==> config.mk <==
export PLATFORM = ihp-sg13g2
export DESIGN_NAME = neurotransmitter_filter
export DESIGN_NICKNAME = d
export VERILOG_FILES = /design/src/rtl/nt_pkg.sv /design/src/rtl/nt_filter_channel.sv /design/src/rtl/neurotransmitter_filter.sv
export SDC_FILE = /design/constraint.sdc
export NUM_CORES = 1
export LEC_CHECK = 0
export BUFFER_PORTS_ARGS = -buffer_cell sg13g2_buf_2
export CORE_MARGIN = 20
export CORE_UTILIZATION = 56
export DETAILED_ROUTE_END_ITERATION = 8
export GPL_TIMING_DRIVEN = 0
export PLACE_DENSITY = 0.81
export SLEW_MARGIN = 30
export SYNTH_ARGS = -nofsm -noshare
export SYNTH_HDL_FRONTEND = slang
export SYNTH_SLANG_ARGS = --single-unit
==> constraint.sdc <==
create_clock -name clk -period 1.3 [get_ports clk]
set_input_delay 0.26 -clock clk [delete_from_list [all_inputs] [get_ports clk]]
set_output_delay 0.26 -clock clk [all_outputs]
set_load 0.02 [all_outputs]
==> src/rtl/nt_pkg.sv <==
// Shared constants for the neurotransmitter filter: channel count, level width,
// channel indices and packed-bus width.
package nt_pkg;

   localparam int unsigned NUM_CH  = 5;
   localparam int unsigned LEVEL_W = 2;
   localparam int unsigned CNT_W   = 4;
   localparam int unsigned BUS_W   = NUM_CH * LEVEL_W;

   localparam int unsigned GABA       = 0;
   localparam int unsigned DOPAMINE   = 1;
   localparam int unsigned SEROTONIN  = 2;
   localparam int unsigned CORTISOL   = 3;
   localparam int unsigned ADRENALINE = 4;

endpackage

==> src/rtl/nt_filter_channel.sv <==
// One debounced channel: publishes a new level once it has persisted HOLD_CYCLES edges.
// Optional NT_FILTER_STEP_LIMIT_EN: each publish moves the level a single step toward raw.
module nt_filter_channel
   import nt_pkg::*;
#(
   parameter int unsigned       HOLD_CYCLES = 4,
   parameter logic [LEVEL_W-1:0] RESET_VAL  = 2'd1
) (
   input  logic               clk,
   input  logic               rst,
   input  logic               freeze,
   input  logic [LEVEL_W-1:0] raw,
   output logic [LEVEL_W-1:0] pub,
   output logic               changed
);

   localparam logic [CNT_W-1:0] HOLD = CNT_W'(HOLD_CYCLES);

   logic [LEVEL_W-1:0] cand;
   logic [LEVEL_W-1:0] pub_next;
   logic [CNT_W-1:0]   cnt;
   logic [CNT_W-1:0]   n;

   // cnt stays below HOLD, so cnt+1 cannot wrap
   always_comb begin
      n = (raw == cand) ? cnt + CNT_W'(1) : CNT_W'(1);
`ifdef NT_FILTER_STEP_LIMIT_EN
      pub_next = (raw > pub) ? pub + LEVEL_W'(1) : pub - LEVEL_W'(1);
`else
      pub_next = raw;
`endif
   end

   always_ff @(posedge clk) begin
      if (rst) begin
         pub     <= RESET_VAL;
         cand    <= RESET_VAL;
         cnt     <= '0;
         changed <= 1'b0;
      end else if (freeze) begin
         changed <= 1'b0;
      end else if (raw == pub) begin
         cand    <= raw;
         cnt     <= '0;
         changed <= 1'b0;
      end else if (n >= HOLD) begin
         pub     <= pub_next;
         cnt     <= '0;
         changed <= 1'b1;
      end else begin
         cand    <= raw;
         cnt     <= n;
         changed <= 1'b0;
      end
   end

endmodule

==> src/rtl/neurotransmitter_filter.sv <==
// Five independent debounce channels packed onto one registered level bus.
// Optional NT_FILTER_STEP_LIMIT_EN selects single-step publishing in every channel.
module neurotransmitter_filter
   import nt_pkg::*;
#(
   parameter int unsigned     HOLD_CYCLES = 4,
   parameter logic [BUS_W-1:0] RESET_LEVEL = 10'h157
) (
   input  logic              clk,
   input  logic              rst,
   input  logic [BUS_W-1:0]  raw_levels,
   input  logic              freeze,
   output logic [BUS_W-1:0]  neurotransmitter_level,
   output logic [NUM_CH-1:0] level_changed
);

   for (genvar i = 0; i < NUM_CH; i++) begin : g_ch
      nt_filter_channel #(
         .HOLD_CYCLES (HOLD_CYCLES),
         .RESET_VAL   (RESET_LEVEL[LEVEL_W*i +: LEVEL_W])
      ) u_ch (
         .clk     (clk),
         .rst     (rst),
         .freeze  (freeze),
         .raw     (raw_levels[LEVEL_W*i +: LEVEL_W]),
         .pub     (neurotransmitter_level[LEVEL_W*i +: LEVEL_W]),
         .changed (level_changed[i])
      );
   end

endmodule

==> impl_results.md, run 1 <==
- Vias per cell: 5.40
- Core Area: 0.00602 sq mm
- Tcrit/Tclk final: 0.906
- NumNets Final: 310
- Initial Util: 0.598
- Register area share after synthesis: 0.476
- Row Count: 20
- Fill count: 301
- Dpl ws: -0.179 ns
- DP HPWL: 4960 microns
- Number of antenna diodes: 0
- Worst Hold Class: in -> reg
- Number of buffers created by CTS: 9
- DRT Pass-1 Iters: 4
- Fraction of layout cells with a size suffix above 1: 0.123
- Post-Synthesis Cells: 219
- Final Power: 2.16 mW
- CTS H-tree depth: 3
- Ordered cell list for the critical path: buf_1, buf_1, buf_1, buf_1, buf_1, buf_2, nor2_1
- Antenna Nets Post-Route: 0
- Metal2 usage: 0.174
- Unrepaired setup endpoints after global routing: false
- Yosys warns: 1
- Final GP Congestion: 0.483
- Clock Latency Late Sink: 0.22 ns
- WS Path Type: in -> reg
- Yosys top cell by area: dfrbpq_1
- Metal4 Use GR: 0
- CTS Buffer Depth: 2
- Static Leakage: 126 nW
- CP Data Arrival Time: 1.28 ns
- Tmin final: 1.18 ns
- Crit. End Element: flip-flop
- Top cells by area, synth: dfrbpq_1 (48%), mux2_1 (8.1%), xnor2_1 (6.4%)
- WHS: 0.254 ns
- Clock Sink Count: 35
- Die height: 120 microns
- Die footprint: 0.0144 sq mm
- Die width: 120 microns
- Port-buffer cells: 25
- Fin. max-slew vios: 0
- Crit path max-delay family: buffers and inverters
- Critical Path Fanout Max: 8
- Max-fanout violation count: 0
- Pwr Density: 503 mW/mm^2
- Mapped cell area: 0.00360 sq mm
- Syn Area/Cell: 16.4 sq um
- Area Overhead vs Synth: 19.2%
- Buf+Inv Stages, Crit Path: 6
- Most Used Layer, Global Route: Metal2
- Crit start category: input pin
- Fin area: 0.00429 sq mm
- Final Skew: 0.00653 ns
- Cell Area, Placed: 0.00413 sq mm
- Via count: 1,621
- Main flop type after synthesis: dfrbpq_1
- Synth Register Bits: 35
- Max VDD drop: 3.39 mV
- Overall routed net length: 6290 microns
- Setup-failing EPs final: 0
- Gr usage total: 0.0657
- Status: complete, no violations
- Final hold viol count: 0
- Number of well taps: 0
- First-pass GRT wire length: 10,300 microns
- CP required: 1.40 ns
- Largest net degree at the start of global routing: 9
- Crit-path slowest cell: buf_1
- Worst Tran Pin Value: 0.328 ns
- Clk slew on worst S/H paths: 0.04 ns
- Max-slew headroom: 0.869
- Final global-route overflow total: 0
- Yosys cell types: 24
- Metal3 usage: 0.0986
- Post-route DRC: 0
- Max Cap Violations: 0
- Setup TNS: 0 ns
- Num ports: 28
- Routed len/inst: 21.0 microns
- Clock Tree Root: buf_4
- Initial antenna violation count: 0
- Drt first-iter violations: 48
- Worst setup slack after layout: 0.122 ns
- Synth top area share: 0.476
- F_max: 849 MHz
- CP dominant cell by count: buf_1
- CTS tree: done
- Post-CTS setup buffer count: 0
- Vias in the first global route: 1,667
- Max incr delay on CP: 0.20 ns
## stage by stage
stage / instances / util
6_report: 300 / 0.713
5_1_grt: 300 / 0.713
4_1_cts: 300 / 0.712
3_5_place_dp: 286 / 0.686
3_3_place_gp: 278 / 0.677
2_1_floorplan: 253 / -
## power breakdown
group / switching (mW) / internal [mW]
Clock: 0.249 / 0.265
Combinational: 0.101 / 0.0785
Sequential: 0.0193 / 1.45
## worst paths after layout
check                               to            startpoint  depth (start not counted)  slack [ns]
setup / recovery  g_ch[4].u_ch.changed                   rst                          7        0.12
hold reg to reg   g_ch[3].u_ch.cand[1]  g_ch[3].u_ch.cand[1]                          2        0.32
hold / removal     g_ch[3].u_ch.pub[1]         raw_levels[7]                          3        0.25
setup reg to reg   g_ch[1].u_ch.pub[1]   g_ch[1].u_ch.pub[0]                          4        0.19
## flip-flops by register name (all words and copies together), names as in the netlist
| signal | flops |
|---|---|
| g_ch.u_ch.cnt | 10 |
| g_ch.u_ch.cand | 10 |
| g_ch.u_ch.pub | 10 |
| g_ch.u_ch.changed | 5 |
## logic make-up after synthesis
group           after synthesis  share of synthesized area
compound gates               28                     0.0771
xor+xnor                     22                     0.0887
buf+inv                      20                     0.0368
flops                        35                      0.476
mux                          16                     0.0806
other cells                   1                    0.00202
simple gates                 97                      0.239
## tightest hold or removal path, stage by stage
cell and delay, ns:
buf_2 0.08, nand2_1 0.04, a21oi_1 0.05
## what timing repair did
action,4_1_cts,5_1_grt
hold buffers,0,0
resized for setup,0,1
hold endpoints to repair,0,0
setup endpoints to repair,0,8
## routing by layer
metal,share of wire,wire length [microns]
Metal2,0.55,3480
Metal3,0.42,2640
Metal4,0.026,164
Metal5,0,0
## area by class of cell
class	count	area (sq um)	share of cell area
Multi-Input combinational cell	163	1750	0.407
Sequential cell	35	1710	0.399
Timing Repair Buffer	33	287	0.0668
Tie cell	35	254	0.0592
Clock buffer	9	131	0.0304
Buffer	13	94.3	0.0220
Inverter	7	38.1	0.00888
Clock inverter	5	27.2	0.00634
## cells in the mapped netlist, types with 7 or more instances
cell type and instances:
nor2_1 8, nand2_1 20, nand3_1 8, nor2b_1 13
or2_1 18, xnor2_1 16, a21oi_1 19, mux2_1 16
nor3_1 12, inv_1 7, buf_1 13, dfrbpq_1 35
## placed cells by master (no fill, tap or decap), types with 8 or more instances in the layout
cell type / synthesis / final
a21oi_1: 19 / 19
buf_1: 13 / 20
buf_2: 0 / 26
buf_4: 0 / 9
dfrbpq_1: 35 / 35
inv_1: 7 / 12
mux2_1: 16 / 16
nand2_1: 20 / 20
nand3_1: 8 / 8
nor2_1: 8 / 8
nor2b_1: 13 / 13
nor3_1: 12 / 12
or2_1: 18 / 18
tiehi: 1 / 35
xnor2_1: 16 / 16
No activity file was read; power rests on OpenSTA's default activity.
==> run 2: changes to the inputs <==
- REMOVE_ABC_BUFFERS: default -> 1
==> run 2 against run 1 <==
Sequential share of layout area is 0.46 points higher; via count is 7.6% lower; combinational power is 7% lower; critical path depth stayed put; sequential cell count stayed put; final cell count is 2.3% lower; critical path type unchanged.
==> impl_results.md, run 2 (synthesized netlist as in run 1, its figures left out) <==
- Initial Util: 0.598
- Fraction of layout cells with a size suffix above 1: 0.130
- Num ports: 28
- Largest net degree at the start of global routing: 9
- Critical Path Fanout Max: 8
- Ordered cell list for the critical path: buf_2, buf_1, buf_1, inv_1, buf_1, nand3_1, mux2_1
- DRT Pass-1 Iters: 4
- Clock Sink Count: 35
- Gate power share: 0.078
- Vias per cell: 5.11
- Final Skew: 0.00444 ns
- Post-CTS Hold Fix Bufs: 0
- Number of antenna diodes: 0
- Worst Hold Class: in -> reg
- Clock Latency Late Sink: 0.22 ns
- Routed len/inst: 18.1 microns
- CTS H-tree depth: 3
- CTS Buffer Depth: 2
- Clk slew on worst S/H paths: 0.04 ns
- Port-buffer cells: 27
- Number of buffers created by CTS: 9
- First-pass GRT wire length: 8930 microns
- Number of well taps: 0
- Biggest regs: g_ch.u_ch.cand x10, g_ch.u_ch.cnt x10, g_ch.u_ch.pub x10
- Clk pwr share: 0.239
- Buf+Inv Stages, Crit Path: 5
- Die footprint: 0.0144 sq mm
- CTS tree: done
- Final hold viol count: 0
- CP Data Arrival Time: 1.27 ns
- Worst setup slack after layout: 0.143 ns
- Setup-failing EPs final: 0
- Max Cap Violations: 0
- F_max: 864 MHz
- Setup TNS: 0 ns
- Die height: 120 microns
- Max-slew headroom: 0.861
- Tmin final: 1.16 ns
- Fin. max-slew vios: 0
- Post-CTS setup buffer count: 0
- Core Area: 0.00602 sq mm
- Dpl cells: 279
- CP required: 1.41 ns
- WS Path Type: in -> reg
- Pwr Density: 506 mW/mm^2
- Via count: 1,498
- NetSw: 358 uW
- FF-to-FF Start: g_ch[1].u_ch.pub[0]
- DRT Metal2 WL: 3050 microns
- Die width: 120 microns
- Final Power: 2.15 mW
- Final global-route overflow total: 0
- Unrepaired setup endpoints after global routing: false
- Clock Tree Root: buf_4
- WL Metal4: 129 microns
- Overall routed net length: 5310 microns
- Final GP Congestion: 0.482
- DP HPWL: 4160 microns
- Core Util, Final: 0.705
- Metal3 wire length: 2140 microns
- Post-route DRC: 0
- Sw frac: 0.167
- Status: complete, no violations
- Area Overhead vs Synth: 17.8%
- Vias in the first global route: 1,550
- Crit. End Element: flip-flop
- Crit-path slowest cell: nand3_1
- Int Power: 1.79 mW
- Dpl ws: -0.0944 ns
- Initial antenna violation count: 0
- Static Leakage: 133 nW
- Gr usage total: 0.0570
- Max incr delay on CP: 0.24 ns
- Setup crit start: freeze
- Tcrit/Tclk final: 0.890
- Worst Tran Pin Value: 0.349 ns
- Crit path max-delay family: buffers and inverters
- Part of the power in registers: 0.683
- Antenna Nets Post-Route: 0
- Most frequent cells in the layout: dfrbpq_1 (35), tiehi (35), buf_2 (27)
- Max VDD drop: 6.94 mV
- Row Count: 20
- Fin cells: 293
- Drt first-iter violations: 78
- CP dominant cell by count: buf_1
- Resized cells post-CTS: 0
- Crit start category: input pin
- Hold path start: raw_levels[7]
- NumNets Final: 303
- Max-fanout violation count: 0
==> run 2: worst register-to-register path, stage by stage (launching register included) <==
cell      delay [ns]
dfrbpq_1        0.20
xnor2_1         0.12
a221oi_1        0.25
nand3_1         0.24
mux2_1          0.18
==> run 2: layout make-up <==
cell class,instances,area [sq um]
multi-input combinational,163,1750
clock inverter,5,27.2
clock buffer,9,131
inverter,7,38.1
timing repair buffer,39,332
tie,35,254
sequential,35,1710
fill,284,1780
==> run 2: per-layer routing <==
layer	part of all wire	GRT usage
Metal2	0.57	0.158
Metal3	0.40	0.0799
Metal4	0.024	0
Metal5	0	0
==> run 2: power groups by stage <==
stage,Sequential [mW],Clock (mW),Combinational (mW)
4_1_cts,1.47,0.529,0.168
3_3_place_gp,1.48,0,0.156
6_report,1.47,0.513,0.168
5_1_grt,1.47,0.583,0.188
2_1_floorplan,1.48,0,0.108
3_5_place_dp,1.48,0,0.167
==> run 2: stage by stage <==
step	instance area, sq um	hold WS [ns]
after global placement	4000	0.299
final	4240	0.241
after detailed placement	4090	0.317
after floorplan	3750	0.283
after global routing	4240	0.240
after CTS	4240	0.235
==> run 2: path summary, 6_finish.rpt <==
check	endpoint	slack, ns	depth (start not counted)
setup / recovery	g_ch[4].u_ch.pub[0]	0.14	7
hold / removal	g_ch[3].u_ch.pub[1]	0.24	3
setup reg to reg	g_ch[1].u_ch.pub[1]	0.20	4
hold reg to reg	g_ch[3].u_ch.cand[1]	0.32	2
==> run 3: changes to the inputs <==
- ABC_AREA: default -> 1
- CORE_UTILIZATION: 56 -> 57
- SETUP_SLACK_MARGIN: default -> 0.05
- TNS_END_PERCENT: default -> 100
==> run 3 against run 2 <==
Register-to-register slack gained 0.19 ns; critical path type unchanged; sequential power is essentially flat; routed wire length up 9.3%; final cell count is 9.6% higher; highest routed layer unchanged; fmax down 2.3%; largest power group unchanged; count of clock-buffer cells in the layout stayed put; sequential cell count unchanged; global-route usage rose by 0.25 points.
==> impl_results.md, run 3 <==
- Die height: 121 microns
- WL Metal4: 15 microns
- CTS Buffer Depth: 2
- Clk slew on worst S/H paths: 0.04 ns
- Fraction of layout cells with a size suffix above 1: 0.227
- Vias in the first global route: 1,717
- NumNets Final: 331
- Via count: 1,638
- Post-route DRC: 0
- Register area share after synthesis: 0.460
- Fill count: 306
- Area Overhead vs Synth: 17.1%
- Port-buffer cells: 27
- Metal3 wire length: 2700 microns
- Mapped cell area: 0.00372 sq mm
- F_max: 844 MHz
- Row Count: 20
- Die footprint: 0.0146 sq mm
- Pwr Density: 507 mW/mm^2
- Clock Sink Count: 35
- Crit. End Element: flip-flop
- CP Data Arrival Time: 1.29 ns
- Most common cell after layout, fill and taps aside: nand3_1
- Xor-xnor portion of the synthesized cell area: 0.113
- Initial antenna violation count: 0
- Synth top area share: 0.460
- Fin area: 0.00436 sq mm
- Yosys cell types: 23
- Antenna Nets Post-Route: 0
- FF-to-FF Start: g_ch[2].u_ch.cand[0]
- Overall routed net length: 5810 microns
- Number of well taps: 0
- WS Path Type: in -> reg
- Metal3 usage: 0.0991
- Routed len/inst: 18.1 microns
- Post-Synthesis Cells: 245
- Biggest regs: g_ch.u_ch.cand x10, g_ch.u_ch.cnt x10, g_ch.u_ch.pub x10
- Most frequent cells in the layout: nand3_1 (43), dfrbpq_1 (35), tiehi (35)
- Hold path start: freeze
- Static Leakage: 127 nW
- Tmin final: 1.18 ns
- Post-CTS setup buffer count: 0
- Most Used Layer, Global Route: Metal2
- Syn Area/Cell: 15.2 sq um
- Max-fanout violation count: 0
- CTS H-tree depth: 3
- Gr usage total: 0.0595
- DRT Metal2 WL: 3090 microns
- Crit start category: input pin
- Final Skew: 0.00333 ns
- Hold EP: g_ch[3].u_ch.cnt[0]
- CTS tree: done
- Clock Latency Late Sink: 0.22 ns
- Tcrit/Tclk final: 0.911
- Metal4 Use GR: 0
- Status: complete, no violations
- Top-count cell post-synth: nand3_1
- Post-CTS Hold Fix Bufs: 0
- Number of buffers created by CTS: 9
- Drt first-iter violations: 44
- Resized cells post-CTS: 4
- Number of antenna diodes: 0
- Final GP Congestion: 0.486
- Compound-gate portion of the synthesized area: 0.0750
- Max VDD drop: 4.04 mV
- Dpl cells: 307
- Max-slew headroom: 0.920
- DP HPWL: 4590 microns
- Die width: 121 microns
- R2r worst-path depth: 6
- Core Area: 0.00610 sq mm
- Worst Hold Class: in -> reg
- Largest net degree at the start of global routing: 9
- Fin cells: 321
- CP required: 1.40 ns
- Yosys warns: 1
- Critical Path Fanout Max: 8
- Final hold viol count: 0
- Final global-route overflow total: 0
- Setup-failing EPs final: 0
- First-pass GRT wire length: 9680 microns
- Yosys top cell by area: dfrbpq_1
- Worst Tran Pin Value: 0.201 ns
- Initial Util: 0.611
- Simple-gate share of the synthesized area: 0.290
- Largest family of logic cells by synthesized area: simple AND/OR/NAND/NOR gates
- Clock Tree Root: buf_4
- Top cells by area, synth: dfrbpq_1 (46%), nand3_1 (10%), xnor2_1 (7.4%)
- Mux cell area share after synthesis: 0
- Hold path depth: 3
- Commonest cells post-synth: nand3_1 (43), dfrbpq_1 (35), nand2_1 (27), xnor2_1 (19)
- R2R Path End: g_ch[2].u_ch.cand[1]
- Reg-to-reg setup timing slack: 0.39 ns
- Synth Register Bits: 35
- Unrepaired setup endpoints after global routing: false
- DRT Pass-1 Iters: 4
- Core Util, Final: 0.716
- Metal2 usage: 0.144
- Vias per cell: 5.10
- Max Cap Violations: 0
- Main flop type after synthesis: dfrbpq_1
- Num ports: 28
- Cell Area, Placed: 0.00420 sq mm
- Fin. max-slew vios: 0
==> run 3: changes by cell type after synthesis, moves of 12 or more <==
cell,previous run,this run
or2_1,18,0
nor3_1,12,0
nand3_1,8,43
nand2_2,0,15
nor2b_1,13,1
mux2_1,16,0
==> run 3: worst max path at each step <==
stage	depth (start not counted)	from	slack, ns	end
6_report	10	freeze	0.12	g_ch[1].u_ch.cand[1]
5_1_grt	10	freeze	0.06	g_ch[1].u_ch.cand[1]
4_1_cts	10	freeze	0.05	g_ch[1].u_ch.cand[1]
3_5_place_dp	10	freeze	-0.35	g_ch[4].u_ch.cand[1]
3_3_place_gp	4	rst	0.13	g_ch[2].u_ch.cnt[1]
2_1_floorplan	6	raw_levels[3]	0.45	g_ch[1].u_ch.cand[1]
==> run 3: worst max-delay path, cell delays in order <==
cell and delay (ns):
buf_2 0.07, buf_2 0.13, buf_2 0.14, inv_2 0.03
buf_1 0.12, buf_2 0.16, buf_2 0.17, nand2_2 0.08
nand2b_2 0.04, nor2b_2 0.09
==> run 3: cells by family after synthesis <==
family | after synthesis
and+or+nand+nor | 119
buffers and inverters | 31
AOI/OAI and AO/OA | 30
other | 1
xor gates and xnor gates | 29
DFF | 35
==> run 3: metal layers <==
layer	part of all wire	vias to the layer above
Metal4	0.0026	0
Metal1	-	935
Metal5	0	-
Metal2	0.53	696
Metal3	0.46	7
==> run 3: power breakdown <==
group | switching [mW] | internal (mW)
sequential | 0.0184 | 1.46
clock | 0.255 | 0.265
combinational | 0.125 | 0.0906
==> run 3: final cells by class <==
type | count | area [sq um] | share of cell area
Sequential cell | 35 | 1710 | 0.393
Clock buffer | 9 | 131 | 0.0299
Multi-Input combinational cell | 178 | 1780 | 0.408
Tie cell | 35 | 254 | 0.0582
Clock inverter | 5 | 27.2 | 0.00624
Inverter | 18 | 99.8 | 0.0229
Timing Repair Buffer | 41 | 356 | 0.0815
==> run 3: per-stage QoR <==
stage,worst slack [ns],hold slack [ns],TNS (ns),power (mW)
2_1_floorplan,0.453,0.293,0,1.63
3_3_place_gp,0.125,0.300,0,1.69
3_5_place_dp,-0.354,0.305,-4.70,1.70
4_1_cts,0.0539,0.250,0,2.23
5_1_grt,0.0611,0.251,0,2.31
6_report,0.116,0.252,0,2.21
